### src/rtl/acumulador_productos_if.sv
// Valid/ready bundle between the multiplier and the product accumulator.
// The master drives products and consumes results; the slave is the accumulator.
interface acumulador_productos_if #(
    parameter int ANCHO_PROD   = 16,
    parameter int ANCHO_CUENTA = 3
);
    logic signed [ANCHO_PROD-1:0] producto;
    logic                         producto_valido;
    logic                         listo;
    logic signed [15:0]           salida;
    logic                         salida_valida;
    logic                         salida_tomada;
    logic                         saturado;
    logic [ANCHO_CUENTA-1:0]      cuenta;

    modport master (
        output producto, producto_valido, salida_tomada,
        input  listo, salida, salida_valida, saturado, cuenta
    );

    modport slave (
        input  producto, producto_valido, salida_tomada,
        output listo, salida, salida_valida, saturado, cuenta
    );
endinterface

### src/rtl/acumulador_productos.sv
// Windowed MAC back-end: sums N_MUESTRAS signed products, shifts, saturates to 16 bits.
// Optional round-half-up before the shift when ACUM_REDONDEO_EN is defined.
module acumulador_productos #(
    parameter int ANCHO_PROD = 16,
    parameter int ANCHO_ACC  = 24,
    parameter int N_MUESTRAS = 4,
    parameter int DESPLAZA   = 0
) (
    input logic clk,
    input logic reset,
    acumulador_productos_if.slave bus
);
    localparam int CW = $clog2(N_MUESTRAS + 1);
    localparam logic [CW-1:0] ULTIMA = CW'(N_MUESTRAS - 1);
    localparam logic signed [ANCHO_ACC:0] MAXV = (ANCHO_ACC + 1)'(32767);
    localparam logic signed [ANCHO_ACC:0] MINV = (ANCHO_ACC + 1)'(-32768);

    typedef enum logic {
        ACUMULA = 1'b0,
        ENTREGA = 1'b1
    } estado_t;

    estado_t                     r_estado, w_estado_sig;
    logic signed [ANCHO_ACC-1:0] r_acc, w_acc_sig, w_suma;
    logic signed [ANCHO_ACC:0]   w_ext, w_t;
    logic [CW-1:0]               r_cuenta, w_cuenta_sig;
    logic signed [15:0]          r_salida, w_salida_sig, w_sal_calc;
    logic                        r_valida, w_valida_sig;
    logic                        r_sat, w_sat_sig, w_sat_calc;

    assign w_suma = r_acc + ANCHO_ACC'(bus.producto);
    assign w_ext  = (ANCHO_ACC + 1)'(w_suma);

    // One extra bit keeps the rounding add from overflowing
`ifdef ACUM_REDONDEO_EN
    generate
        if (DESPLAZA > 0) begin : g_redondeo
            localparam logic signed [ANCHO_ACC:0] MEDIO =
                (ANCHO_ACC + 1)'(1) << (DESPLAZA - 1);
            assign w_t = (w_ext + MEDIO) >>> DESPLAZA;
        end else begin : g_trunc
            assign w_t = w_ext >>> DESPLAZA;
        end
    endgenerate
`else
    assign w_t = w_ext >>> DESPLAZA;
`endif

    always_comb begin
        w_sal_calc = w_t[15:0];
        w_sat_calc = 1'b0;
        if (w_t > MAXV) begin
            w_sal_calc = 16'sh7fff;
            w_sat_calc = 1'b1;
        end else if (w_t < MINV) begin
            w_sal_calc = 16'sh8000;
            w_sat_calc = 1'b1;
        end
    end

    always_comb begin
        w_estado_sig = r_estado;
        w_acc_sig    = r_acc;
        w_cuenta_sig = r_cuenta;
        w_salida_sig = r_salida;
        w_sat_sig    = r_sat;
        w_valida_sig = r_valida;
        unique case (r_estado)
            ACUMULA: begin
                if (bus.producto_valido) begin
                    w_acc_sig    = w_suma;
                    w_cuenta_sig = r_cuenta + 1'b1;
                    if (r_cuenta == ULTIMA) begin
                        w_salida_sig = w_sal_calc;
                        w_sat_sig    = w_sat_calc;
                        w_valida_sig = 1'b1;
                        w_estado_sig = ENTREGA;
                    end
                end
            end
            ENTREGA: begin
                if (bus.salida_tomada) begin
                    w_valida_sig = 1'b0;
                    w_acc_sig    = '0;
                    w_cuenta_sig = '0;
                    w_estado_sig = ACUMULA;
                end
            end
            default: ;
        endcase
    end

    always_ff @(posedge clk) begin
        if (reset) r_estado <= ACUMULA;
        else       r_estado <= w_estado_sig;
    end

    always_ff @(posedge clk) begin
        if (reset) begin
            r_acc    <= '0;
            r_cuenta <= '0;
            r_salida <= '0;
            r_sat    <= 1'b0;
            r_valida <= 1'b0;
        end else begin
            r_acc    <= w_acc_sig;
            r_cuenta <= w_cuenta_sig;
            r_salida <= w_salida_sig;
            r_sat    <= w_sat_sig;
            r_valida <= w_valida_sig;
        end
    end

    assign bus.listo         = (r_estado == ACUMULA) && !reset;
    assign bus.salida        = r_salida;
    assign bus.salida_valida = r_valida;
    assign bus.saturado      = r_sat;
    assign bus.cuenta        = r_cuenta;
endmodule

### src/flat_wrapper.sv
// flat-port wrapper written by rule: the top's interface ports become plain ports
module acumulador_productos_flat 
#(
    parameter int ANCHO_PROD = 16,
    parameter int ANCHO_ACC  = 24,
    parameter int N_MUESTRAS = 4,
    parameter int DESPLAZA   = 0
)
  (clk, reset, bus_producto, bus_producto_valido, bus_salida_tomada, bus_listo, bus_salida, bus_salida_valida, bus_saturado, bus_cuenta);
  acumulador_productos_if #(.ANCHO_PROD(ANCHO_PROD), .ANCHO_CUENTA(3)) bus_i ();
  input logic clk;
  input logic reset;
  input wire logic [$bits(bus_i.producto)-1:0] bus_producto;
  input wire logic [$bits(bus_i.producto_valido)-1:0] bus_producto_valido;
  input wire logic [$bits(bus_i.salida_tomada)-1:0] bus_salida_tomada;
  output wire logic [$bits(bus_i.listo)-1:0] bus_listo;
  output wire logic [$bits(bus_i.salida)-1:0] bus_salida;
  output wire logic [$bits(bus_i.salida_valida)-1:0] bus_salida_valida;
  output wire logic [$bits(bus_i.saturado)-1:0] bus_saturado;
  output wire logic [$bits(bus_i.cuenta)-1:0] bus_cuenta;
  assign bus_i.producto = bus_producto;
  assign bus_i.producto_valido = bus_producto_valido;
  assign bus_i.salida_tomada = bus_salida_tomada;
  assign bus_listo = bus_i.listo;
  assign bus_salida = bus_i.salida;
  assign bus_salida_valida = bus_i.salida_valida;
  assign bus_saturado = bus_i.saturado;
  assign bus_cuenta = bus_i.cuenta;
  acumulador_productos #(.ANCHO_PROD(ANCHO_PROD), .ANCHO_ACC(ANCHO_ACC), .N_MUESTRAS(N_MUESTRAS), .DESPLAZA(DESPLAZA)) u_core (.clk(clk), .reset(reset), .bus(bus_i));
endmodule
### config.mk
export PLATFORM = asap7
export DESIGN_NAME = acumulador_productos_flat
export DESIGN_NICKNAME = d
export VERILOG_FILES = /design/src/rtl/acumulador_productos_if.sv /design/src/rtl/acumulador_productos.sv /design/src/flat_wrapper.sv
export SDC_FILE = /design/constraint.sdc
export NUM_CORES = 1
export LEC_CHECK = 0
export BUFFER_PORTS_ARGS = -buffer_cell BUFx2_ASAP7_75t_R
export CELL_PAD_IN_SITES_DETAIL_PLACEMENT = 1
export CELL_PAD_IN_SITES_GLOBAL_PLACEMENT = 2
export CORE_MARGIN = 1
export CORE_UTILIZATION = 42
export CORNER = BC
export DETAILED_ROUTE_END_ITERATION = 8
export PLACE_DENSITY_LB_ADDON = 0.1
export SLEW_MARGIN = 20
export SYNTH_ARGS = -nofsm -noshare
export SYNTH_HDL_FRONTEND = slang
export SYNTH_SLANG_ARGS = --single-unit
export TNS_END_PERCENT = 20
### constraint.sdc
# times in ps, capacitances in fF
create_clock -name clk -period 1070 [get_ports clk]
set_input_delay 53.5 -clock clk [delete_from_list [all_inputs] [get_ports clk]]
set_output_delay 53.5 -clock clk [all_outputs]
set_load 10 [all_outputs]
Word-level counts from Yosys, hierarchy flattened
Index checks and enable logic that the tools add are counted.
Operators by class
  add/subtract/negate cells: 2
  multipliers: 0
  div/mod/pow operators: 0
  magnitude comparators: 2
  equal/unequal tests: 4
  shifts and indexed selects: 0
  multiplexer cells: 18
  bitwise logic cells: 1
  reductions and logical operators: 5
Operators with widths (number)
  24-bit 2-to-1 mux: 2
  24-bit case mux with 2 select lines: 1
  16-bit 2-to-1 mux: 2
  24-bit by 16-bit adder with 24-bit output: 1
  24-bit by 16-bit greater-than comparator with 1-bit output, second input constant: 1
  24-bit by 16-bit < comparator with 1-bit output, second input constant: 1
  1-bit 2-to-1 mux: 8
  3-bit 2-to-1 mux: 2
  3-bit case mux with 2 select lines: 1
  3-bit AND reduction: 2
  2-bit inequality test, second input constant: 2
  1-bit case mux with 2 select lines: 2
  3-bit by 1-bit adder with 3-bit output, second input constant: 1
  3-bit by 2-bit equality test with 1-bit output, second input constant: 1
  2-bit by 1-bit inequality test with 1-bit output, second input constant: 1
  2-bit AND reduction: 1
  1-bit logical AND: 1
  1-bit logical NOT: 1
  1-bit NOT: 1
Storage, ports and cells
  bits in registers: 46
  bits in latches: 0
  bits in writable memories: 0
  bits in read-only memories: 0
  input bits: 20
  output and inout port bits: 22
  logic and storage cells: 38
  memories: 0

Depth between registers and ports, before layout
Gate-level depths: netlist of the first run.
  depth after elaboration: 4
  gate-level depth with buffers: 14
  depth with buffers taken out: 13

Worst setup path after synthesis of the first run
No wires, ideal clock.
  path kind: reg2reg
  start: reg u_core.r_acc[0]
  end: reg u_core.r_salida[14] (netlist: u_core.bus.salida[14])
  setup time: 10.1 ps
  data arrival time: 354.0 ps
  required time: 1059.9 ps
  path slack: 705.9 ps
  cell stages (with the launch flop): 15
  buffers on the path: 1
  clock period less this slack: 364.1 ps
  cells stage by stage: DFFHQNx1 -> INVx1 -> AND2x2 -> FAx1 -> INVx1 -> MAJx2 -> AO221x1 -> AND3x4 -> OA211x2 -> OR5x1 -> OR5x1 -> OR5x1 -> AO21x2 -> BUFx6f -> OA211x2
On the way
  cells in the longest elaborated chain, start to end: 4
  elaborated cells between the ends (all ways): 5
  classes of those cells: 1 x add/sub; 2 x order compare; 2 x mux
RTL lines
  start: declaration: line acumulador_productos.sv:24  | logic signed [ANCHO_ACC-1:0] r_acc, w_acc_sig, w_suma;
  start signal: assignment: line acumulador_productos.sv:106  | r_acc <= w_acc_sig;
  24-bit by 16-bit adder with 24-bit output *: line acumulador_productos.sv:31  | assign w_suma = r_acc + ANCHO_ACC'(bus.producto);
  24-bit by 16-bit < comparator with 1-bit output: line acumulador_productos.sv:55  | end else if (w_t < MINV) begin
  16-bit 2-to-1 mux: line acumulador_productos.sv:55
  16-bit 2-to-1 mux *: line acumulador_productos.sv:52  | if (w_t > MAXV) begin
  end signal: assignment: line acumulador_productos.sv:108  | r_salida <= w_salida_sig;
  end: declaration: line acumulador_productos.sv:27  | logic signed [15:0] r_salida, w_salida_sig, w_sal_calc;
Every way passes the cells marked *; elsewhere a longest branch is shown, timed or not.
A chain may end at the register's enable or synchronous reset.

Worst setup path after layout of the first run
  start: reg u_core.r_acc[0]
  end: reg u_core.r_salida[10] (netlist: u_core.bus.salida[10])
The elaborated chain is that of the path after synthesis.

==> summary.txt, run 1 <==
Critical path
  – Critical Path RT: about 1100 ps
  – Bufs and invs on worst path: 2
  – Critical path type: flip-flop to flip-flop
  – Crit. End Element: flip-flop
  – Most numerous cell on the critical path: OR5x1
  – R2R Setup Slk: approximately 700 ps
  – Crit. path cell count: 13
  – Crit path DAT: 419 ps
  – Max incr delay on CP: approximately 43 ps
  – Crit-path cells: INVx1 -> AND2x2 -> FAx1 -> INVx1 -> MAJx2 -> AO221x1 -> AND3x4 -> OA211x2 -> OR5x1 -> OR5x1 -> OR5x1 -> AO21x2 -> OA211x2
  – Worst Setup Start Kind: flip-flop
  – Reg2reg path depth: 13
  – CP delay by family, top: simple AND/OR/NAND/NOR gates
  – CP max FO: 14
  – Crit-path slowest cell: DFFHQNx1

Clocking
  – Max Buffers Root-to-Sink: 2
  – CTS clock-pin slew for the worst setup and hold paths: 22 ps
  – CTS sink cnt: 46
  – Postcts setup bufs: 0
  – H-tree Lvls: 2
  – CTS Hold Buffers Added: 0
  – Worst skew pair latency: approximately 45 ps
  – Post-cts sizing count: 0
  – Number of buffers created by CTS: 5
  – Root buf cell: BUFx4
  – CTS tree: done

Hold path
  – HP Class: primary input to flip-flop
  – Worst Hold Depth: 3

Final layout
  – Layout cell share with drive strength beyond 1: 43.15%
  – Register area: 13.41 um2
  – ANT cells: 0
  – Number of fill cells: 912
  – Area grow syn2layout: 6.862%
  – Nets: 516
  – Design area: 61.31 um2
  – Multi-input gate area: 39.10 um2
  – Commonest cells after routing, fill and taps aside: INVx1 (58), AND2x2 (47), DFFHQNx1 (46), BUFx2 (42), AO21x1 (33)
  – Commonest non-fill, non-tap cell in the layout: INVx1

Timing
  – Fmax: 2661 MHz
  – Fin crit share: 35.12%
  – Final Skew: approximately 3.0 ps
  – Hold Vio Cnt, Final: 0
  – Worst Tran Pin Value: 177.4 ps
  – Final min period: roughly 380 ps
  – Post-route setup slack: between 600 and 700 ps
  – Final TNS setup: 0 ps
  – RSZ-0062 raised after global routing: false
  – Rel. slew slack: 44.56%
  – Slew Limit Fails: 0
  – Setup violators final: 0

Power and ir drop
  – Power, Total: 246.2 uW
  – Pwr/cell area: approximately 4000 nW/um2
  – Leak Pwr: ~0.041 uW
  – Max VDD drop: 0.9438 mV

Logic synthesis
  – Cells after synthesis: 476
  – Seq/Total Area, Yosys: between 20% and 30%
  – Syn_area_per_cell: 0.1205 um2
  – #FFs+latches synth: 46
  – Ys async rst share: 0%
  – Yosys top cell area share: 23.38%
  – Largest cells by area after synthesis: DFFHQNx1 (23%), AND2x2 (7.2%), XNOR2x2 (7.0%)
  – Post-Syn Nets: 497
  – Post-synthesis instance area: 57.37 um2
  – Synth area leader: DFFHQNx1
  – YS warnings: 1
  – Main synth FF type: DFFHQNx1
  – Yosys cell types: 41

Floorplanning
  – Die Height: 13.69 um
  – Die Area: 187.3 um2
  – Die width: 13.69 um
  – Row cnt: 42
  – Initial Util: 43.58%
  – CORE AREA: 131.7 um2
  – I/O Pins: between 40 and 50

Routing
  – WL final: 1431 um
  – WL/cell: 2.467 um
  – 1st-pass router iterations: 3
  – Residual DRC: 0
  – Antenna-violating nets left: 0
  – Routed M4 length: approximately 86 um
  – Via density: 7.788
  – DR iter-0 viols: 89
  – Wl on M2: 613 um
  – M3 wire length: 702 um
  – Via Count: 4517

Status
  – Outcome: completed

Global route
  – Vias in the first global route: 4183
  – Largest net degree at the start of global routing: 36
  – Remaining Overflow, GRT: 0
  – GRT Overall Usage: 9.047%
  – First-pass GRT wire length: 2194 um

Placement
  – Port bufs: roughly 40
  – DP Area: just over 60 um2
  – Hpwl dp: around 1100 um
  – Pre-CTS setup slack: 667.7 ps
  – Gpl congestion: 0.5553

Run
  – Max cap viols: 0
final timing paths:
| kind | start | to |
|---|---|---|
| min reg2reg | u_core.bus.salida[15]$_SDFFE_PP0P_ | u_core.bus.salida[15]$_SDFFE_PP0P_ |
| max reg2reg | u_core.r_acc[0]$_SDFFE_PP0P_ | u_core.bus.salida[10]$_SDFFE_PP0P_ |
| max | u_core.r_acc[0]$_SDFFE_PP0P_ | u_core.bus.salida[10]$_SDFFE_PP0P_ |
| min | bus_salida_tomada | u_core.r_estado$_SDFF_PP0_ |
sequential cells by signal, summed over array words and instances, names as in the netlist:
register,flops
u_core.r_acc,24
u_core.bus.salida,16
u_core.bus.cuenta,3
u_core.bus.salida_valida,1
u_core.bus.saturado,1
u_core.r_estado,1
synthesized netlist by cell type (all sizes together), types with 13 or more instances:
| cell type | instances |
|---|---|
| OA21 | 22 |
| NAND2 | 16 |
| XOR2 | 13 |
| DFFHQN | 46 |
| AO32 | 23 |
| OA211 | 29 |
| INV | 58 |
| AO21 | 34 |
| BUF | 29 |
| AND3 | 14 |
| XNOR2 | 26 |
| AND2 | 47 |
| NOR2 | 18 |
cell type report:
type,count,area share [%]
Clock buffer,7,1.141
Tap cell,84,3.995
Sequential cell,46,21.88
Multi-Input combinational cell,343,63.78
Inverter,58,4.138
Timing Repair Buffer,41,4.875
Clock inverter,1,0.1902
tightest hold or removal path: cells and delay by family:
| family | cells | cell delay, ps |
|---|---|---|
| AOI/OAI and AO/OA | 1 | 15 |
| buffers and inverters | 1 | 12 |
| and+or+nand+nor | 1 | 6 |
per-layer routing:
metal  vias up  global-route usage (%)  part of all wire (%)
M6           0                       0                     0
M4          36                   2.246                   6.0
M1        1738                       -                     -
M2        2549                   21.15                    43
M3         194                   18.61                    49
M7           -                       0                     0
M5           0                   1.627                   2.0
power breakdown:
group | internal [uW] | switching (uW) | total [uW] | leakage, uW
logic | 65.3 | 60.7 | 126 | 0.0325
registers | 72.7 | 8.41 | 81.1 | 0.00751
clock network | 15.6 | 23.4 | 39.0 | 0.000609
stage by stage:
stage / hold WS [ps] / utilization, % / instances
floorplan: 39.08 / - / 476
global placement: 40.44 / 45.95 / 572
detailed placement: 41.28 / 45.95 / 572
CTS: 27.58 / 46.57 / 580
global route: 27.67 / 46.57 / 580
finish: 28.60 / 46.57 / 580
kinds of logic (layout without fill, tap and decap cells):
kind of cell    count (synthesis)  after routing  synth area share [%]
flops                          46             46                 23.38
fa+ha+maj                       3              3                0.8132
simple gates                  138            138                 22.21
xor+xnor                       39             39                 10.93
buf+inv                        87            107                 8.463
compound gates                163            163                 34.21
(Power assumes the default switching activity.)
==> inputs of run 2 (changes only) <==
--- a/config.mk
+++ b/config.mk
@@ -5,11 +5,12 @@
 export SDC_FILE = /design/constraint.sdc
 export NUM_CORES = 1
 export LEC_CHECK = 0
+export ABC_AREA = 1
 export BUFFER_PORTS_ARGS = -buffer_cell BUFx2_ASAP7_75t_R
 export CELL_PAD_IN_SITES_DETAIL_PLACEMENT = 1
 export CELL_PAD_IN_SITES_GLOBAL_PLACEMENT = 2
 export CORE_MARGIN = 1
-export CORE_UTILIZATION = 42
+export CORE_UTILIZATION = 35
 export CORNER = BC
 export DETAILED_ROUTE_END_ITERATION = 8
 export PLACE_DENSITY_LB_ADDON = 0.1
==> constraint.sdc (replaced) <==
# times in ps, capacitances in fF
create_clock -name clk -period 310 [get_ports clk]
set_input_delay 15.5 -clock clk [delete_from_list [all_inputs] [get_ports clk]]
set_output_delay 15.5 -clock clk [all_outputs]
set_load 10 [all_outputs]
==> run 2 against run 1 <==
Non-clock buffer count up 12. Sequential power increased to 3.3 times the previous value. Worst hold slack got worse by 24 ps. Register-to-register slack got worse by 680 ps. Count of clock-buffer cells in the layout shrank 1. Synthesized cell count rose by 27%. Clock power grew to 4.0 times the previous value. Sequential share of layout area decreased by 3.8 points. Global-route usage is 1.2 points lower. Combinational power grew to 4.2 times the previous value. Core utilization fell by 7.8 points. Critical path type unchanged. Largest cell class unchanged. Highest routed layer unchanged.
==> summary.txt, run 2 <==
Floorplanning
  – Die width: 15.91 um (+16%)
  – Initial Util: 35.42% (-8.2 points)
  – Die Area: 253.0 um2 (+35%)
  – Die Height: 15.91 um (+16%)
  – I/O Pins: 42 (unchanged)
  – CORE AREA: 191.1 um2 (+45%)
  – Row cnt: 51 (+21%)

Critical path
  – Crit. End Element: flip-flop
  – R2R Setup Slk: 15 ps (-680 ps)
  – Crit path DAT: 332 ps (-87 ps)
  – Worst R2R Start: u_core.r_acc[0]$_SDFFE_PP0P_
  – Reg-to-reg endpoint: u_core.bus.salida[4]$_SDFFE_PP0P_
  – CP max FO: 14 (unchanged)
  – Max incr delay on CP: 48 ps (+5 ps)
  – Crit-path cells: NOR2x1 -> FAx1 -> INVx1 -> NAND2x1 -> AOI21x1 -> INVx1 -> NOR2x2 -> OAI21x1 -> NAND2x1 -> XOR2x2 -> NOR2x1 -> NAND2x1 -> OAI21x1 -> AND2x4 -> AOI21x1
  – Most numerous cell on the critical path: NAND2x1
  – Worst Setup Start Kind: flip-flop
  – Reg2reg path depth: 15 (+2)
  – Critical Path RT: 347 ps (-767 ps)
  – Crit-path slowest cell: DFFHQNx1
  – Critical path type: flip-flop to flip-flop

Logic synthesis
  – Main synth FF type: DFFHQNx1
  – Yosys top cell area share: 19.81% (-3.6 points)
  – Post-synthesis xor/xnor area fraction: 12.45% (+1.5 points)
  – YS warnings: 1 (unchanged)
  – Post-Syn Nets: 626 (+26%)
  – #FFs+latches synth: 46 (unchanged)
  – Synth area leader: DFFHQNx1
  – Yosys cell types: 27 (-34%)
  – Ys async rst share: 0% (unchanged)
  – Largest cells by area after synthesis: DFFHQNx1 (20%), AOI21x1 (8.6%), NAND2x1 (8.0%)
  – Synth top cells by count: INVx1 (99), NAND2x1 (62), NOR2x1 (61)
  – Largest family of logic cells by synthesized area: simple AND/OR/NAND/NOR gates
  – Post-synthesis instance area: 67.70 um2 (+18%)
  – Adder-cell share of the synthesized area: 0.4954% (-0.32 points)
  – Compound-Gate Fraction of Synth Area: 24.23% (-10 points)
  – Most frequent cell after synthesis: INVx1
  – Seq/Total Area, Yosys: 19.81% (-3.6 points)
  – Simple-Gate Fraction of Synth Area: 33.41% (+11 points)
  – Cells after synthesis: 605 (+27%)
  – Syn_area_per_cell: 0.1119 um2 (-7.2%)

Clocking
  – Root buf cell: BUFx4
  – CTS sink cnt: 46 (unchanged)
  – Number of buffers created by CTS: 5 (unchanged)
  – Worst skew pair latency: 46 ps (about the same)
  – Max Buffers Root-to-Sink: 2 (unchanged)
  – CTS tree: done
  – CTS clock-pin slew for the worst setup and hold paths: 23 ps (about the same)
  – Postcts setup bufs: 0 (unchanged)
  – H-tree Lvls: 2 (unchanged)

Global route
  – Remaining Overflow, GRT: 0 (unchanged)
  – Vias in the first global route: 4759 (+14%)
  – First-pass GRT wire length: 2453 um (+12%)
  – Largest net degree at the start of global routing: 26 (-28%)
  – GRT Overall Usage: 7.884% (-1.2 points)

Routing
  – WL final: 1561 um (+9.1%)
  – Via density: 6.289 (-19%)
  – DR iter-0 viols: 30 (-66%)
  – Antenna-violating nets left: 0 (unchanged)
  – Wl on M2: 665 um (+8.5%)
  – Via Count: 4742 (+5.0%)
  – 1st-pass router iterations: 4 (+1)
  – WL/cell: 2.070 um (-16%)
  – Residual DRC: 0 (unchanged)
  – Routed M4 length: 53 um (-38%)
  – M3 wire length: 812 um (+16%)

Placement
  – Port bufs: 41 (unchanged)
  – Pre-CTS setup slack: 14.11 ps (-653.6 ps)
  – Hpwl dp: 1292 um (+21%)
  – Gpl congestion: 0.5592 (+0.70%)

Timing
  – Hold Vio Cnt, Final: 0 (unchanged)
  – Post-route setup slack: 14.55 ps (-679.7 ps)
  – Slew Limit Fails: 0 (unchanged)
  – Final min period: 295.5 ps (-80.31 ps)
  – Rel. slew slack: 68.52% (+24 points)
  – Setup violators final: 0 (unchanged)
  – Fin crit share: 95.31% (+60 points)
  – Worst Tran Pin Value: 100.7 ps (-76.66 ps)
  – RSZ-0062 raised after global routing: false
  – Fmax: 3385 MHz (+27%)
  – Final Skew: 3.507 ps (+0.5465 ps)
  – Final TNS setup: 0 ps (unchanged)

Final layout
  – Commonest non-fill, non-tap cell in the layout: INVx1
  – Nets: 672 (+30%)
  – Number of fill cells: 1275 (+40%)
  – ANT cells: 0 (unchanged)
  – Area grow syn2layout: 9.563%
  – Layout cell share with drive strength beyond 1: 30.37% (-13 points)
  – Commonest cells after routing, fill and taps aside: INVx1 (99), NAND2x1 (62), NOR2x1 (61), AO21x1 (51), AOI21x1 (50)
  – Top reg by flops: u_core.r_acc
  – Largest register FFs: 24 (unchanged)

Status
  – Outcome: completed

Power and ir drop
  – Max VDD drop: 2.868 mV (+200%)
  – Leak Pwr: 0.04927 uW (+21%)
  – Pwr/cell area: 12950 nW/um2 (+220%)

Hold path
  – Worst hold start: bus_producto_valido
  – HP Class: primary input to flip-flop
  – Hold path endpoint: u_core.bus.cuenta[0]$_SDFFE_PP0P_
  – Worst Hold Depth: 4 (+1)

Run
  – Max cap viols: 0 (unchanged)
==> run 2: cell count changes after synthesis, moves of 23 or more <==
cell,previous run,this run
NAND2x1,16,62
AOI21x1,6,50
NOR2x1,18,61
INVx1,58,99
OAI21x1,9,40
OA211x2,29,0
NAND2x2,0,26
AO32x1,23,0
==> run 2: cell families after synthesis <==
group | count (synthesis)
adders and majority gates | 2
buffers and inverters | 125
DFF | 46
and+or+nand+nor | 226
xor gates and xnor gates | 52
AOI/OAI and AO/OA | 154
==> run 2: routing by layer <==
layer / global-route usage [%] / up-vias / part of all wire (%)
M3: 17.35 / 115 / 52
M1: - / 1966 / -
M6: 0 / 0 / 0
M4: 1.378 / 36 / 3.4
M5: 1.250 / 0 / 1.9
M7: 0 / - / 0
M2: 17.79 / 2625 / 43
==> run 2: what timing repair did <==
action,CTS,global route
resized for setup,0,0
hold buffers,4,0
hold endpoints to repair,4,0
setup endpoints to repair,0,0
==> run 2: area by class of cell <==
cell class              instances  area [um2]  share of cell area (%)
clock buffers                   6      0.7436                   1.003
inverters                     111       5.030                   6.782
clock inverters                 2      0.1895                  0.2556
well taps                     102       2.974                   4.010
repair buffers                 53       4.039                   5.445
multi-input cells             434       47.78                   64.42
flip-flops and latches         46       13.41                   18.09
==> run 2: how the worst max path moves through the flow <==
stage / start / to
finish: u_core.r_acc[0]$_SDFFE_PP0P_ / u_core.bus.salida[4]$_SDFFE_PP0P_
global placement: u_core.r_acc[8]$_SDFFE_PP0P_ / u_core.bus.salida[7]$_SDFFE_PP0P_
detailed placement: u_core.r_acc[8]$_SDFFE_PP0P_ / u_core.bus.salida[4]$_SDFFE_PP0P_
floorplan: u_core.r_acc[0]$_SDFFE_PP0P_ / u_core.bus.salida[0]$_SDFFE_PP0P_
global route: u_core.r_acc[0]$_SDFFE_PP0P_ / u_core.bus.salida[4]$_SDFFE_PP0P_
CTS: u_core.r_acc[0]$_SDFFE_PP0P_ / u_core.bus.salida[4]$_SDFFE_PP0P_
==> run 2: worst max-delay path: cells and delay by family (launching register included) <==
| kind | cells | cell delay [ps] |
|---|---|---|
| buffers and inverters | 2 | 27 |
| flip-flops | 1 | 48 |
| XOR/XNOR | 1 | 30 |
| AO/OA/AOI/OAI | 4 | 47 |
| AND/OR/NAND/NOR | 7 | 103 |
| adder cells (fa/ha/maj) | 1 | 23 |
==> run 2: through the flow <==
stage / area, um2 / utilization [%] / hold slack [ps] / cells / total power (uW)
floorplan: 67.69 / - / 22.99 / 605 / 754.0
global placement: 72.94 / 38.17 / 37.99 / 742 / 814.9
detailed placement: 72.94 / 38.17 / 37.81 / 742 / 817.6
CTS: 74.17 / 38.81 / 3.439 / 754 / 971.2
global route: 74.17 / 38.81 / 3.226 / 754 / 997.5
finish: 74.17 / 38.81 / 4.773 / 754 / 960.3
==> run 2: power by group <==
| part | internal [uW] | switching, uW | total, uW |
|---|---|---|---|
| clock | 65.7 | 89.3 | 155 |
| combinational | 216 | 317 | 534 |
| sequential | 249 | 21.9 | 271 |
| total | 532 | 429 | 960 |
==> inputs of run 3 (changes only) <==
--- a/config.mk
+++ b/config.mk
@@ -10,7 +10,7 @@
 export CELL_PAD_IN_SITES_DETAIL_PLACEMENT = 1
 export CELL_PAD_IN_SITES_GLOBAL_PLACEMENT = 2
 export CORE_MARGIN = 1
-export CORE_UTILIZATION = 35
+export CORE_UTILIZATION = 29
 export CORNER = BC
 export DETAILED_ROUTE_END_ITERATION = 8
 export PLACE_DENSITY_LB_ADDON = 0.1
==> run 3 against run 2 <==
Clock skew up 0.67 ps. Worst setup slack worse by 0.19 ps. Via count down 1.2%. Flip-flop and latch count unchanged. Largest power group unchanged.
==> summary.txt, run 3 (synthesis results as in run 2) <==
Status
  – Outcome: completed

Routing
  – DR iter-0 viols: 49 (+63%)
  – Via Count: 4683 (-1.2%)
  – 1st-pass router iterations: 3 (-1)
  – WL/cell: 2.121 um (+2.5%)
  – M3 wire length: 838 um (+3.2%)
  – Routed M4 length: 39 um (-26%)
  – Residual DRC: 0 (unchanged)
  – WL final: 1625 um (+4.1%)
  – Wl on M2: 716 um (+7.7%)
  – Antenna-violating nets left: 0 (unchanged)
  – Via density: 6.114 (-2.8%)

Final layout
  – Largest register FFs: 24 (unchanged)
  – Area grow syn2layout: 10.36%
  – ANT cells: 0 (unchanged)
  – Core Util, Final: 32.45% (-6.4 points)
  – Commonest non-fill, non-tap cell in the layout: INVx1
  – Nets: 674 (+0.30%)
  – Number of fill cells: 1389 (+8.9%)
  – Top reg by flops: u_core.r_acc
  – Layout cell share with drive strength beyond 1: 30.89% (+0.52 points)
  – Post-Layout Cell Count: 766 (+1.6%)
  – Commonest cells after routing, fill and taps aside: INVx1 (99), NAND2x1 (62), NOR2x1 (61), AO21x1 (51), AOI21x1 (50)

Timing
  – Rel. slew slack: 67.50% (-1.0 points)
  – RSZ-0062 raised after global routing: false
  – Final min period: 295.6 ps (+0.1949 ps)
  – Hold Vio Cnt, Final: 0 (unchanged)
  – Worst Tran Pin Value: 104.0 ps (+3.273 ps)
  – Fin crit share: 95.37% (about the same)
  – Final TNS setup: 0 ps (unchanged)
  – Slew Limit Fails: 0 (unchanged)
  – Setup violators final: 0 (unchanged)
  – Post-route setup slack: 14.35 ps (-0.1949 ps)
  – Fmax: 3382 MHz (about the same)
  – Final Skew: 4.173 ps (+0.6661 ps)

Placement
  – Port bufs: 41 (unchanged)
  – Gpl congestion: 0.5634 (+0.75%)
  – Hpwl dp: 1348 um (+4.3%)
  – Pre-CTS setup slack: 12.22 ps (-1.895 ps)
  – DP Cell Count: 752 (+1.3%)

Clocking
  – Root buf cell: BUFx4
  – Worst skew pair latency: 46 ps (about the same)
  – CTS sink cnt: 46 (unchanged)
  – Number of buffers created by CTS: 5 (unchanged)
  – Max Buffers Root-to-Sink: 2 (unchanged)
  – H-tree Lvls: 2 (unchanged)
  – CTS clock-pin slew for the worst setup and hold paths: 24 ps (about the same)
  – CTS tree: done

Critical path
  – Worst setup path startpoint: u_core.r_acc[1]$_SDFFE_PP0P_
  – Crit path DAT: 331 ps (about the same)
  – Reg-to-reg endpoint: u_core.bus.salida[11]$_SDFFE_PP0P_
  – Last element of the critical path: u_core.bus.salida[11]$_SDFFE_PP0P_
  – Crit-path slowest cell: DFFHQNx1
  – Worst Setup Start Kind: flip-flop
  – CP max FO: 14 (unchanged)
  – Worst R2R Start: u_core.r_acc[1]$_SDFFE_PP0P_
  – Crit. End Element: flip-flop
  – Critical Path RT: 346 ps (about the same)
  – Crit-path cells: INVx2 -> FAx1 -> INVx1 -> NAND2x1 -> AOI21x1 -> INVx1 -> NOR2x2 -> OAI21x1 -> NAND2x1 -> XOR2x2 -> NAND2x2 -> NOR2x2 -> NAND2x2 -> NAND2x2 -> BUFx10 -> NAND2x1 -> AOI21x1
  – R2R Setup Slk: 14 ps (about the same)
  – Reg2reg path depth: 17 (+2)
  – Max incr delay on CP: 49 ps (about the same)
  – Critical path type: flip-flop to flip-flop

Global route
  – Largest net degree at the start of global routing: 26 (unchanged)
  – Remaining Overflow, GRT: 0 (unchanged)
  – Global routing M3 resource utilization: 14.77% (-2.6 points)
  – First-pass GRT wire length: 2527 um (+3.0%)
  – Vias in the first global route: 4780 (+0.44%)
  – GRT M4 Usage: 1.120% (-0.26 points)
  – M2 Use GR: 15.43% (-2.4 points)
  – GRT Overall Usage: 6.764% (-1.1 points)
  – GRT Max-Usage Layer: M2

Hold path
  – HP Class: primary input to flip-flop
  – Worst Hold Depth: 4 (unchanged)

Floorplanning
  – Die Height: 17.28 um (+8.6%)
  – Die Area: 298.5 um2 (+18%)
  – I/O Pins: 42 (unchanged)
  – Die width: 17.28 um (+8.6%)
  – Row cnt: 56 (+9.8%)
  – Initial Util: 29.40% (-6.0 points)
  – CORE AREA: 230.2 um2 (+20%)

Power and ir drop
  – Pwr/cell area: 12900 nW/um2 (-0.37%)
  – Max VDD drop: 2.477 mV (-14%)
  – Leak Pwr: 0.04966 uW (+0.79%)

Run
  – Max cap viols: 0 (unchanged)
run 3: changes by cell type in the layout (fill, tap and decap cells not counted), sizes merged:
cell,previous run,this run
INV,113,112
BUF,59,62
run 3: critical path, delay by kind of cell (launching register included):
| kind | cells | cell delay [ps] |
|---|---|---|
| XOR/XNOR | 1 | 30 |
| adder cells (fa/ha/maj) | 1 | 24 |
| AND/OR/NAND/NOR | 8 | 82 |
| buffers and inverters | 4 | 62 |
| flip-flops | 1 | 49 |
| AO/OA/AOI/OAI | 3 | 29 |
run 3: per-stage QoR:
stage               hold WS [ps]  power (uW)  area [um2]
floorplan                  22.99       754.0       67.69
global route               3.599        1003       74.71
global placement           38.06       817.6       73.24
finish                     4.872       963.6       74.71
detailed placement         37.87       818.0       73.24
CTS                        3.111       972.2       74.45
run 3: repair_timing:
action                                 in CTS  in global routing
setup buffers                               0                  2
resized for setup                           0                  3
endpoints found under the hold margin       4                  0
setup endpoints to repair                   0                  4
hold buffers                                4                  0
run 3: power by group:
part	total [uW]	switching, uW	internal [uW]
logic	538	319	218
clock network	155	87.0	67.7
registers	271	21.1	250
total	964	427	536
run 3: routing by layer:
metal  vias to the layer above  part of all wire, %
M1                        1968                    -
M2                        2581                   44
M3                          98                   52
M4                          36                  2.4
M5                           0                  1.9
M6                           0                    0
M7                           -                    0
run 3: how the worst min path moves through the flow:
stage                   startpoint                                end  slack (ps)
6_report       bus_producto_valido  u_core.bus.cuenta[0]$_SDFFE_PP0P_           5
4_1_cts        bus_producto_valido  u_core.bus.cuenta[0]$_SDFFE_PP0P_           3
3_3_place_gp     bus_salida_tomada         u_core.r_estado$_SDFF_PP0_          38
2_1_floorplan    bus_salida_tomada         u_core.r_estado$_SDFF_PP0_          23
3_5_place_dp     bus_salida_tomada         u_core.r_estado$_SDFF_PP0_          38
5_1_grt        bus_producto_valido  u_core.bus.cuenta[0]$_SDFFE_PP0P_           4
run 3: cell type report:
cell class	instances	area (um2)	area share (%)
repair buffers	55	4.272	5.718
flip-flops and latches	46	13.44	17.99
well taps	112	3.266	4.372
multi-input cells	434	47.78	63.95
inverters	111	5.030	6.733
clock buffers	7	0.8165	1.093
clock inverters	1	0.1021	0.1366
